===== config.mk =====
export PLATFORM = ihp-sg13g2
export DESIGN_NAME = por_rst_seq_flat
export DESIGN_NICKNAME = d
export VERILOG_FILES = /design/src/rtl/por_rst_seq_if.sv /design/src/rtl/por_rst_seq.sv /design/src/flat_wrapper.sv
export SDC_FILE = /design/constraint.sdc
export NUM_CORES = 1
export LEC_CHECK = 0
export ABC_AREA = 1
export BUFFER_PORTS_ARGS = -buffer_cell sg13g2_buf_2
export CAP_MARGIN = 20
export CORE_MARGIN = 17
export CORE_UTILIZATION = 40
export DETAILED_ROUTE_END_ITERATION = 8
export GPL_TIMING_DRIVEN = 0
export SYNTH_ARGS = -nofsm -noshare
export SYNTH_HDL_FRONTEND = slang
export SYNTH_SLANG_ARGS = --single-unit

===== constraint.sdc =====
create_clock -name osc_ck -period 1.3 [get_ports osc_ck]
set_clock_uncertainty 0.2 [all_clocks]
set_input_delay 0.195 -clock osc_ck [delete_from_list [all_inputs] [get_ports osc_ck]]
set_output_delay 0.195 -clock osc_ck [all_outputs]
set_load 0.01 [all_outputs]

===== src/rtl/por_rst_seq_if.sv =====
// ---------------------------------------------------------------------------
// por_rst_seq_if
//
// Bundles the POR status inputs, the test/debug controls and the staged
// reset outputs of por_rst_seq.  The oscillator clock and the power-up reset
// stay plain ports on the sequencer itself.
//
//   por_unbuf           POR pulse from the POR digital section (osc_ck domain)
//   por_timed_out       POR one-shot finished (osc_ck domain)
//   force_short_oneshot selects the short inter-stage gap (static during test)
//   ext_rstb            asynchronous active-low external reset request
//   rst_stgb[N_STG]     staged active-low domain resets, bit 0 released first
//   seq_done            every stage has been released
//   ext_rst_cnt[4]      saturating count of external-reset aborts (debug)
//
// The master modport is the side that drives the POR status and controls
// (the POR digital section or a testbench); the slave modport is the
// sequencer.
// ---------------------------------------------------------------------------
interface por_rst_seq_if #(
    parameter int N_STG = 4
);
    logic             por_unbuf;
    logic             por_timed_out;
    logic             force_short_oneshot;
    logic             ext_rstb;
    logic [N_STG-1:0] rst_stgb;
    logic             seq_done;
    logic [3:0]       ext_rst_cnt;

    modport master (
        output por_unbuf,
        output por_timed_out,
        output force_short_oneshot,
        output ext_rstb,
        input  rst_stgb,
        input  seq_done,
        input  ext_rst_cnt
    );

    modport slave (
        input  por_unbuf,
        input  por_timed_out,
        input  force_short_oneshot,
        input  ext_rstb,
        output rst_stgb,
        output seq_done,
        output ext_rst_cnt
    );
endinterface


===== src/rtl/por_rst_seq.sv =====
// ---------------------------------------------------------------------------
// por_rst_seq
//
// Downstream stage of the power-on-reset digital section.  Once the POR
// one-shot has finished (por_timed_out=1, por_unbuf=0) and no external reset
// is requested, the N_STG active-low domain resets are released one at a
// time, bit 0 first, with gap_lim oscillator cycles between releases.  Any
// loss of that condition drops every stage back into reset in one cycle.
//
// Ports:
//   osc_ck      RC oscillator clock, every flop is rising-edge
//   pwup_filt   filtered power-up reset, asynchronous active-low
//   bus         por_rst_seq_if.slave: POR status, controls, staged resets,
//               seq_done and the external-abort debug counter
//
// Timing: with E the edge that moves HOLD->RELEASE, rst_stgb[k] rises at
// edge E+(k+1)*gap_lim and seq_done rises together with the last stage.
// ---------------------------------------------------------------------------
module por_rst_seq #(
    parameter int N_STG     = 4,
    parameter int GAP_W     = 5,
    parameter int GAP       = 8,
    parameter int GAP_SHORT = 2
) (
    input  logic         osc_ck,
    input  logic         pwup_filt,
    por_rst_seq_if.slave bus
);

    localparam int IDX_W = (N_STG > 1) ? $clog2(N_STG) : 1;
    localparam logic [IDX_W-1:0] LAST_IDX = IDX_W'(N_STG - 1);

    typedef enum logic [1:0] {
        HOLD,
        RELEASE,
        DONE
    } state_t;

    state_t           state_q;
    logic             extS1_q;
    logic             extS2_q;
    logic [GAP_W-1:0] gapCnt_q;
    logic [IDX_W-1:0] idx_q;
    logic [N_STG-1:0] rstStgb_q;
    logic             seqDone_q;
    logic [3:0]       extRstCnt_q;

    logic             goCond;
    logic             abortCond;
    logic [GAP_W-1:0] gapLim;
    logic             gapExpired;
    logic [3:0]       extRstCnt_d;

    // Release/abort qualifiers.  gapLim is re-evaluated every cycle, so a
    // mode change mid-gap takes effect immediately; the >= compare makes a
    // counter that is already past a freshly shortened limit release on the
    // very next edge instead of wrapping around.
    always_comb begin
        goCond      = bus.por_timed_out & ~bus.por_unbuf & extS2_q;
        abortCond   = ~bus.por_timed_out | bus.por_unbuf | ~extS2_q;
        gapLim      = bus.force_short_oneshot ? GAP_W'(GAP_SHORT) : GAP_W'(GAP);
        gapExpired  = (gapCnt_q >= (gapLim - GAP_W'(1)));
        extRstCnt_d = extRstCnt_q;
        if (!extS2_q && (extRstCnt_q != 4'hF)) begin
            extRstCnt_d = extRstCnt_q + 4'd1;
        end
    end

    // Two-flop synchronizer for the asynchronous external reset request.
    // Both flops clear to 0 so that nothing is released until the request
    // has been seen high for two full cycles after power-up.
    always_ff @(posedge osc_ck or negedge pwup_filt) begin
        if (!pwup_filt) begin
            extS1_q <= 1'b0;
            extS2_q <= 1'b0;
        end else begin
            extS1_q <= bus.ext_rstb;
            extS2_q <= extS1_q;
        end
    end

    // Sequencer FSM with registered outputs.  Abort is tested before the gap
    // counter so that a release coinciding with loss of the go condition is
    // suppressed, and every abort clears all stages at once.  Only aborts
    // seen with the synchronized external request low advance the debug
    // counter (extRstCnt_d already folds in that condition and saturation).
    always_ff @(posedge osc_ck or negedge pwup_filt) begin
        if (!pwup_filt) begin
            state_q     <= HOLD;
            gapCnt_q    <= '0;
            idx_q       <= '0;
            rstStgb_q   <= '0;
            seqDone_q   <= 1'b0;
            extRstCnt_q <= 4'd0;
        end else begin
            case (state_q)
                HOLD: begin
                    rstStgb_q <= '0;
                    seqDone_q <= 1'b0;
                    if (goCond) begin
                        state_q  <= RELEASE;
                        gapCnt_q <= '0;
                        idx_q    <= '0;
                    end
                end

                RELEASE: begin
                    if (abortCond) begin
                        state_q     <= HOLD;
                        rstStgb_q   <= '0;
                        seqDone_q   <= 1'b0;
                        gapCnt_q    <= '0;
                        idx_q       <= '0;
                        extRstCnt_q <= extRstCnt_d;
                    end else if (gapExpired) begin
                        rstStgb_q[idx_q] <= 1'b1;
                        gapCnt_q         <= '0;
                        if (idx_q == LAST_IDX) begin
                            state_q   <= DONE;
                            seqDone_q <= 1'b1;
                        end else begin
                            idx_q <= idx_q + IDX_W'(1);
                        end
                    end else begin
                        gapCnt_q <= gapCnt_q + GAP_W'(1);
                    end
                end

                DONE: begin
                    rstStgb_q <= '1;
                    seqDone_q <= 1'b1;
                    if (abortCond) begin
                        state_q     <= HOLD;
                        rstStgb_q   <= '0;
                        seqDone_q   <= 1'b0;
                        gapCnt_q    <= '0;
                        idx_q       <= '0;
                        extRstCnt_q <= extRstCnt_d;
                    end
                end

                default: begin
                    state_q   <= HOLD;
                    rstStgb_q <= '0;
                    seqDone_q <= 1'b0;
                end
            endcase
        end
    end

    assign bus.rst_stgb    = rstStgb_q;
    assign bus.seq_done    = seqDone_q;
    assign bus.ext_rst_cnt = extRstCnt_q;

endmodule


===== src/flat_wrapper.sv =====
// flat-port wrapper written by rule: the top's interface ports become plain ports
module por_rst_seq_flat 
#(
    parameter int N_STG     = 4,
    parameter int GAP_W     = 5,
    parameter int GAP       = 8,
    parameter int GAP_SHORT = 2
)
  (osc_ck, pwup_filt, bus_por_unbuf, bus_por_timed_out, bus_force_short_oneshot, bus_ext_rstb, bus_rst_stgb, bus_seq_done, bus_ext_rst_cnt);
  por_rst_seq_if #(.N_STG(N_STG)) bus_i ();
  input  logic osc_ck;
  input  logic pwup_filt;
  input wire logic [$bits(bus_i.por_unbuf)-1:0] bus_por_unbuf;
  input wire logic [$bits(bus_i.por_timed_out)-1:0] bus_por_timed_out;
  input wire logic [$bits(bus_i.force_short_oneshot)-1:0] bus_force_short_oneshot;
  input wire logic [$bits(bus_i.ext_rstb)-1:0] bus_ext_rstb;
  output wire logic [$bits(bus_i.rst_stgb)-1:0] bus_rst_stgb;
  output wire logic [$bits(bus_i.seq_done)-1:0] bus_seq_done;
  output wire logic [$bits(bus_i.ext_rst_cnt)-1:0] bus_ext_rst_cnt;
  assign bus_i.por_unbuf = bus_por_unbuf;
  assign bus_i.por_timed_out = bus_por_timed_out;
  assign bus_i.force_short_oneshot = bus_force_short_oneshot;
  assign bus_i.ext_rstb = bus_ext_rstb;
  assign bus_rst_stgb = bus_i.rst_stgb;
  assign bus_seq_done = bus_i.seq_done;
  assign bus_ext_rst_cnt = bus_i.ext_rst_cnt;
  por_rst_seq #(.N_STG(N_STG), .GAP_W(GAP_W), .GAP(GAP), .GAP_SHORT(GAP_SHORT)) u_core (.osc_ck(osc_ck), .pwup_filt(pwup_filt), .bus(bus_i));
endmodule

==> results of run 1 <==
==> power groups by stage <==
stage	Clock, mW	Combinational, mW	Sequential, mW
4_1_cts	0.209	0.308	0.931
3_3_place_gp	0	0.296	0.938
3_5_place_dp	0	0.302	0.942
5_1_grt	0.236	0.350	0.941
2_1_floorplan	0	0.190	0.947
6_report	0.204	0.305	0.930
==> stage by stage <==
step                      TNS (ns)  instances
after floorplan                  0        107
after CTS                        0        132
after global routing             0        133
after global placement     -0.0202        121
final                            0        133
after detailed placement   -0.0738        123
==> cell families (layout without fill, tap and decap cells) <==
| kind of cell | count (synthesis) | count (layout) |
|---|---|---|
| and+or+nand+nor | 63 | 63 |
| AOI/OAI and AO/OA | 11 | 11 |
| buffers and inverters | 14 | 40 |
| DFF | 18 | 18 |
| xor gates and xnor gates | 1 | 1 |
==> state kept, by name (all words and copies together) (netlist names) <==
signal                  cells
u_core.bus.rst_stgb         4
u_core.state_q              2
u_core.extS1_q              1
u_core.extS2_q              1
u_core.bus.ext_rst_cnt      4
u_core.bus.seq_done         1
u_core.gapCnt_q             3
u_core.idx_q                2
==> cell usage in the layout, fill, tap and decap left out, drive strengths merged <==
| cell type | n |
|---|---|
| nand2 | 26 |
| buf | 22 |
| nor2 | 19 |
| dfrbpq | 18 |
| inv | 16 |
| a21oi | 7 |
| nor2b | 7 |
| nand3 | 6 |
| o21ai | 4 |
| nand2b | 3 |
| dlygate4sd3 | 2 |
| nand3b | 1 |
| nor3 | 1 |
| xor2 | 1 |
==> cell type report <==
cell class              count  area share, %
flip-flops and latches     18           48.5
repair buffers             19           10.4
clock inverters             2          0.598
multi-input cells          75           33.8
inverters                  14           4.29
clock buffers               5           2.49
==> what timing repair did <==
action,in CTS,in global routing
endpoints found under the hold margin,3,0
hold buffers,2,0
endpoints found under the setup margin,0,5
setup buffers,0,1
==> worst reg2reg max path: cells and delay by family (launching register included) <==
family / cells / stage delay, ns
flops: 1 / 0.22
simple gates: 6 / 0.48
buf+inv: 2 / 0.15
==> layer usage <==
| layer | track usage (%) | part of all wire (%) | up-vias |
|---|---|---|---|
| Metal5 | 0 | 0 | - |
| Metal4 | 0 | 1.9 | 0 |
| Metal3 | 6.47 | 42 | 8 |
| Metal2 | 12.0 | 56 | 313 |
| Metal1 | - | - | 397 |
==> how the worst max path moves through the flow <==
stage	start	end	slack, ns
2_1_floorplan	bus_por_unbuf	u_core.idx_q[0]	0.24
3_3_place_gp	bus_por_unbuf	u_core.idx_q[0]	-0.02
3_5_place_dp	bus_por_unbuf	u_core.idx_q[0]	-0.03
4_1_cts	u_core.state_q[0]	u_core.idx_q[0]	0.02
5_1_grt	u_core.state_q[0]	u_core.bus.rst_stgb[1]	0.03
6_report	u_core.state_q[0]	u_core.idx_q[0]	0.13
==> impl_metrics.json, run 1 <==
{
  "netSwitchingFraction_pct": 23.8,
  "worst_path_most_repeated_cell": "nand2_1",
  "cts_num_sinks": 18,
  "grt_first_pass_wirelength_mm": 4.25,
  "antennaDiodeCount": 0,
  "gr-total-overflow": 0,
  "slowest_delay_ns": 0.22,
  "regArea_sq_um": 882,
  "timing.fmax_ghz": 0.857,
  "critical_path.max_fanout": 6,
  "reg2reg_depth": 8,
  "netlist_area_sq_um": 1570,
  "grt_start_max_net_pins": 9,
  "hold_violations": 0,
  "place_hpwl_mm": 1.93,
  "multi_input_area_sq_um": 615,
  "power_density_nw_per_um2": 791,
  "yosysWarnings": 1,
  "cts_buffers": 5,
  "seqPwrFrac_pct": 64.6,
  "clock_path_buffers": 2,
  "yosysMostFrequentCell": "nand2_1",
  "tapCellCount": 0,
  "cp_num_buf_inv": 2,
  "synth_mux_area_share_pct": 0,
  "cts_resized": 0,
  "synth-xor-area-share_pct": 0.922,
  "r2r_slack_ns": 0.13,
  "num_rows": 16,
  "pre_cts_ws_ns": -0.0254,
  "p_clk_share_pct": 14.2,
  "antenna_found_initial": 0,
  "crit_path_end_kind": "flip-flop",
  "layout.nets": 139,
  "p_leak_nw": 129,
  "core_sq_um": 3770,
  "metal3_length_mm": 1.05,
  "drt-wirelength-per-cell_microns": 18.8,
  "drive_gt1_share_pct": 17.3,
  "cp-start-kind": "flip-flop",
  "hold_slack_ns": 0.00193,
  "viasPerCell": 5.40,
  "routed-wl-metal4_microns": 48,
  "setup_slack_ns": 0.133,
  "portBuffers": 14,
  "fillCellCount": 233,
  "synth_comb_area_leader": "simple AND/OR/NAND/NOR gates",
  "dpl_cell_area_sq_um": 1720,
  "fp.dieW_microns": 96.7,
  "first_global_vias": 708,
  "min_path_type": "flip-flop to flip-flop",
  "die_y_microns": 96.7,
  "post-route-period-util_pct": 89.7,
  "synthCells": 107,
  "dr.pass1.iters": 4,
  "wl_mm": 2.50,
  "synth_area_leaders": "dfrbpq_1, nand2_1, nor2_1",
  "synthSimpleGateAreaFrac_pct": 31.8,
  "p_int_mw": 1.10,
  "setup-violations-final": 0,
  "r2r_end": "u_core.idx_q[0]",
  "cts_tree": "built",
  "crit_type": "flip-flop to flip-flop",
  "status": "finished clean",
  "cts.root.buffer_cell": "buf_2",
  "hold_start": "u_core.extS1_q",
  "drv_slew": 0,
  "synth_nets": 113,
  "r2r_start": "u_core.state_q[0]",
  "worst_slew_pin_slew_ns": 0.236,
  "cpLargestDelayFamily": "simple AND/OR/NAND/NOR gates",
  "avgSynthCellArea_sq_um": 14.7,
  "stdcell_area_sq_um": 1820,
  "htree_levels": 2,
  "wl_metal2_mm": 1.40,
  "synthTopCellsByCount": "nand2_1, dfrbpq_1, nor2_1",
  "yosys.area.top_type": "dfrbpq_1",
  "min_to": "u_core.extS2_q",
  "ys_types": 15,
  "slew-limit-headroom_pct": 90.6,
  "gp_congestion": 0.471,
  "cp_slowest_cell": "dfrbpq_1",
  "synth_compound_area_share_pct": 6.34,
  "ys_seq_area_share_pct": 56.0,
  "drv_cap": 0,
  "crit_chain": "inv_1 > nor2_2 > nor2b_2 > nand3_1 > buf_4 > nand2_1 > nand2_1 > nand2_1",
  "via_count": 718,
  "start_util_pct": 41.7,
  "worst-path-stages": 8,
  "ys.flop_type": "dfrbpq_1",
  "hold-path-cell-count": 0,
  "final_util_pct": 48.2,
  "remaining_drc_errors": 0,
  "netlist.area_leader.share_pct": 56.0,
  "rsz0062_at_grt": "false",
  "drv_fanout": 0,
  "gr-usage-all-layers_pct": 4.43,
  "total_power_mw": 1.44,
  "crit_required_ns": 1.18,
  "peakVddDrop_mv": 3.37,
  "period_needed_ns": 1.17,
  "p_switching_uw": 343,
  "drtIter0Drc": 25,
  "clkLatencyLatePin_ns": 0.19,
  "area_growth_syn_to_layout_pct": 15.6,
  "worstPathArrival_ns": 1.04,
  "power_frac_comb_pct": 21.2,
  "clk_pin_slew_worst_paths_ns": 0.06,
  "synth-seq-cells": 18,
  "ioPinCount": 15,
  "dieArea_sq_um": 9360,
  "antenna_left": 0
}
No activity file was read; power rests on OpenSTA's default activity.
==> inputs of run 2 (changes only) <==
- clock period: 1.3 -> 1.41 ns (I/O delays scaled with it)
==> run 2 against run 1 <==
Die area unchanged; via count fell by 0.56%; cell count is 0.75% lower; first-iteration DRC count rose by 28%; power is 8.0% lower; worst setup slack better by 0.045 ns; fmax decreased by 5.2%.
==> impl_metrics.json, run 2 (same netlist as run 1, synthesis figures left out) <==
{
  "wl_mm": 2.48,
  "final_util_pct": 47.8,
  "antenna_found_initial": 0,
  "cp-start-kind": "flip-flop",
  "drt-wirelength-per-cell_microns": 18.8,
  "portBuffers": 14,
  "setup-tns-final_ns": 0,
  "antennaDiodeCount": 0,
  "area_growth_syn_to_layout_pct": 14.6,
  "fp.dieW_microns": 96.7,
  "power_density_nw_per_um2": 733,
  "cp_slowest_cell": "nand3_1",
  "cpLargestDelayFamily": "simple AND/OR/NAND/NOR gates",
  "slowest_delay_ns": 0.23,
  "drv_slew": 0,
  "routed-wl-metal4_microns": 36,
  "layout.nets": 138,
  "critical_path.max_fanout": 6,
  "wl_metal2_mm": 1.42,
  "drv_cap": 0,
  "drv_fanout": 0,
  "worst_path_most_repeated_cell": "nand2_1",
  "start_util_pct": 41.7,
  "p_switching_uw": 315,
  "gr-usage-all-layers_pct": 4.41,
  "netSwitchingFraction_pct": 23.8,
  "tapCellCount": 0,
  "via_count": 714,
  "num_rows": 16,
  "first_global_vias": 704,
  "dr.pass1.iters": 4,
  "period_needed_ns": 1.23,
  "cts_tree": "built",
  "place_hpwl_mm": 1.93,
  "final_common_cell": "nand2_1",
  "cts_num_sinks": 18,
  "cts.root.buffer_cell": "buf_2",
  "drive_gt1_share_pct": 16.7,
  "post-route-period-util_pct": 87.3,
  "p_int_mw": 1.01,
  "power_frac_comb_pct": 21.1,
  "slew-limit-headroom_pct": 90.6,
  "drtIter0Drc": 32,
  "min_path_type": "flip-flop to flip-flop",
  "worst_slew_pin_slew_ns": 0.236,
  "worstPathArrival_ns": 1.11,
  "status": "finished clean",
  "dieArea_sq_um": 9360,
  "p_clk_share_pct": 14.2,
  "setup-violations-final": 0,
  "core_sq_um": 3770,
  "rsz0062_at_grt": "false",
  "crit_chain": "inv_1 > nor2_2 > nor2b_2 > nand3_1 > nand2_1 > nand2_1 > nand2_1",
  "grt_start_max_net_pins": 9,
  "gp_congestion": 0.471,
  "antenna_left": 0,
  "fillCellCount": 234,
  "timing.fmax_ghz": 0.812,
  "crit_path_end_kind": "flip-flop",
  "final_cell_mix": "nand2_1, buf_2, nor2_1, dfrbpq_1, inv_1",
  "hold_violations": 0,
  "ioPinCount": 15,
  "seqPwrFrac_pct": 64.7,
  "cp_num_buf_inv": 1,
  "cts_resized": 0,
  "crit_required_ns": 1.29,
  "peakVddDrop_mv": 3.11,
  "clock_path_buffers": 2,
  "gr-total-overflow": 0,
  "crit_type": "flip-flop to flip-flop",
  "die_y_microns": 96.7,
  "clk_pin_slew_worst_paths_ns": 0.06,
  "remaining_drc_errors": 0,
  "viasPerCell": 5.41,
  "grt_first_pass_wirelength_mm": 4.21,
  "htree_levels": 2,
  "p_leak_nw": 129,
  "metal3_length_mm": 1.03,
  "clkLatencyLatePin_ns": 0.19,
  "cts_buffers": 5
}
-- run 2: cell count changes in the layout (fill, tap and decap cells not counted), sizes merged --
| cell | previous run | this run |
|---|---|---|
| buf | 22 | 21 |
-- run 2: layout make-up --
class	instances	area, sq um	share of cell area (%)
repair buffers	18	174	9.65
multi-input cells	75	615	34.1
clock inverters	2	10.9	0.603
clock buffers	5	45.4	2.51
inverters	14	78.0	4.32
flip-flops and latches	18	882	48.8
-- run 2: worst paths after layout --
kind / slack (ns) / start / cells past startpoint / to
setup reg to reg: 0.18 / u_core.state_q[0] / 7 / u_core.idx_q[0]
max in group asynchronous: 0.33 / pwup_filt / 3 / u_core.bus.seq_done
setup / recovery: 0.18 / u_core.state_q[0] / 7 / u_core.idx_q[0]
hold / removal: 0.002 / u_core.extS1_q / 0 / u_core.extS2_q
min in group asynchronous: 0.38 / pwup_filt / 2 / u_core.state_q[0]
hold reg to reg: 0.002 / u_core.extS1_q / 0 / u_core.extS2_q
-- run 2: worst reg2reg max path: stages (launching register included) --
cell and delay (ns):
dfrbpq_1 0.22, inv_1 0.05, nor2_2 0.06, nor2b_2 0.17, nand3_1 0.23, nand2_1 0.09
nand2_1 0.06, nand2_1 0.04
-- run 2: per-layer routing --
layer   vias up  part of all wire, %  GRT usage (%)
Metal1      395                    -              -
Metal2      311                   57           11.9
Metal3        8                   41           6.47
Metal4        0                  1.4              0
Metal5        -                    0              0
-- run 2: power groups by stage --
stage,Sequential (mW),Combinational (mW),Clock (mW)
floorplan,0.873,0.175,0
global placement,0.865,0.273,0
detailed placement,0.869,0.279,0
CTS,0.858,0.282,0.193
global route,0.868,0.320,0.217
finish,0.857,0.279,0.188
-- run 2: timing repair --
item,in CTS,in global routing
hold endpoints to repair,1,2
setup buffers,0,0
hold buffers,1,1
-- run 2: metrics by stage --
stage | cells | instance area [sq um] | hold slack [ns] | worst slack [ns] | power, mW
3_3_place_gp | 121 | 1700 | -0.0151 | 0.0733 | 1.14
3_5_place_dp | 123 | 1720 | -0.0144 | 0.0681 | 1.15
6_report | 132 | 1810 | 0.00234 | 0.179 | 1.32
2_1_floorplan | 107 | 1570 | -0.0164 | 0.333 | 1.05
5_1_grt | 132 | 1810 | 0.00491 | 0.0493 | 1.40
4_1_cts | 131 | 1790 | 0.000791 | 0.129 | 1.33
==> inputs of run 3 (changes only) <==
- BUFFER_PORTS_ARGS: -buffer_cell sg13g2_buf_2 -> not set
- CORE_AREA: not set -> 17 17 80 83
- CORE_MARGIN: 17 -> not set
- CORE_UTILIZATION: 40 -> not set
- DIE_AREA: not set -> 0 0 97 100
- DONT_BUFFER_PORTS: not set -> 1
==> run 3 against run 2 <==
The run now ends with hold timing unresolved; highest routed layer unchanged; wire length fell by 3.2%; cell count fell by 11%; combinational power fell by 22%; via count fell by 9.4%; clock power barely moved; fmax fell by 1.1%.
==> impl_metrics.json, run 3 (same netlist as run 1, synthesis figures left out) <==
{
  "slew-limit-headroom_pct": 90.5,
  "metal3_length_mm": 1.01,
  "worstPathArrival_ns": 1.13,
  "drt-wirelength-per-cell_microns": 20.4,
  "period_needed_ns": 1.24,
  "p_leak_nw": 136,
  "post-cts-setup-buffer-count": 0,
  "grt_start_max_net_pins": 19,
  "ioPinCount": 15,
  "dp_cells": 107,
  "place_hpwl_mm": 1.79,
  "layout.nets": 124,
  "setup-tns-final_ns": 0,
  "multi_input_area_sq_um": 615,
  "crit_required_ns": 1.29,
  "drv_cap": 0,
  "worst_slew_pin_slew_ns": 0.238,
  "cts_tree": "built",
  "viasPerCell": 5.48,
  "setup_slack_ns": 0.165,
  "peakVddDrop_mv": 3.19,
  "hold_slack_ns": -0.000813,
  "hold_violations": 1,
  "min_path_type": "flip-flop to flip-flop",
  "wl_metal2_mm": 1.37,
  "portBuffers": 0,
  "cts_resized": 0,
  "area_growth_syn_to_layout_pct": 6.57,
  "cts.root.buffer_cell": "buf_2",
  "clk_pin_slew_worst_paths_ns": 0.06,
  "crit_type": "flip-flop to flip-flop",
  "rsz0062_at_grt": "false",
  "instances_no_fill": 118,
  "wl_mm": 2.40,
  "drtIter0Drc": 35,
  "grt_first_pass_wirelength_mm": 3.89,
  "drive_gt1_share_pct": 6.78,
  "pre_cts_ws_ns": 0.149,
  "gp_congestion": 0.475,
  "gr-total-overflow": 0,
  "setup-violations-final": 0,
  "first_global_vias": 627,
  "dr.pass1.iters": 4,
  "routed-wl-metal4_microns": 29,
  "antenna_found_initial": 0,
  "htree_levels": 2,
  "cts_num_sinks": 18,
  "fillCellCount": 240,
  "power_density_nw_per_um2": 765,
  "dieArea_sq_um": 9700,
  "status": "complete, but fails checks",
  "clock_path_buffers": 2,
  "post-route-period-util_pct": 88.3,
  "antenna_left": 0,
  "gr-usage-all-layers_pct": 3.98,
  "hold_buffers": 2,
  "tapCellCount": 0,
  "remaining_drc_errors": 0,
  "core_sq_um": 3770,
  "violations": "hold timing",
  "cts_buffers": 5,
  "drv_slew": 0,
  "num_rows": 16,
  "antennaDiodeCount": 0,
  "fp.dieW_microns": 97,
  "via_count": 647,
  "critical_path.max_fanout": 6,
  "regArea_sq_um": 882,
  "final_common_cell": "nand2_1",
  "start_util_pct": 41.7,
  "clkLatencyLatePin_ns": 0.19,
  "drv_fanout": 0,
  "timing.fmax_ghz": 0.803,
  "final_cell_mix": "nand2_1, nor2_1, dfrbpq_1",
  "cp-start-kind": "flip-flop",
  "crit_path_end_kind": "flip-flop",
  "die_y_microns": 100
}
==> run 3: cell count changes in the layout (fill, tap and decap cells not counted), sizes merged <==
cell,previous run,this run
buf,21,7
==> run 3: worst max-delay path, cell delays in order (launching register included) <==
cell and delay [ns]:
dfrbpq_1 0.20, nand3_1 0.15, nor2b_2 0.15, nand3_1 0.25, nand2_1 0.09, nand2_1 0.06
nand2_1 0.04
==> run 3: path summary, 6_finish.rpt <==
path,from,end,slack (ns),cells after the start
setup / recovery,u_core.extS2_q,u_core.idx_q[0],0.17,6
setup reg to reg,u_core.extS2_q,u_core.idx_q[0],0.17,6
hold / removal,u_core.extS1_q,u_core.extS2_q,-0.0008,0
min in group asynchronous,pwup_filt,u_core.bus.ext_rst_cnt[0],0.35,1
hold reg to reg,u_core.extS1_q,u_core.extS2_q,-0.0008,0
max in group asynchronous,pwup_filt,u_core.bus.rst_stgb[2],0.37,2
==> run 3: cell type report <==
type                       count  area share (%)
timing repair buffer           4            2.81
clock inverter                 2           0.649
clock buffer                   5            2.70
sequential                    18            52.5
inverter                      14            4.65
multi-input combinational     75            36.6
==> run 3: stage by stage <==
| stage | utilization [%] | cell area [sq um] | power, mW |
|---|---|---|---|
| 2_1_floorplan | - | 1570 | 1.05 |
| 3_3_place_gp | 41.7 | 1570 | 1.09 |
| 3_5_place_dp | 41.7 | 1570 | 1.10 |
| 4_1_cts | 44.1 | 1660 | 1.30 |
| 5_1_grt | 44.5 | 1680 | 1.35 |
| 6_report | 44.5 | 1680 | 1.28 |
==> run 3: power by group <==
group / switching, mW / internal, mW
Sequential: 0.0675 / 0.811
Combinational: 0.128 / 0.0914
Clock: 0.112 / 0.0746
==> run 3: metal layers <==
layer / track usage (%) / part of all wire (%) / up-vias
Metal5: 0 / 0 / -
Metal4: 0 / 1.2 / 0
Metal3: 5.73 / 42 / 11
Metal2: 11.0 / 57 / 268
Metal1: - / - / 368
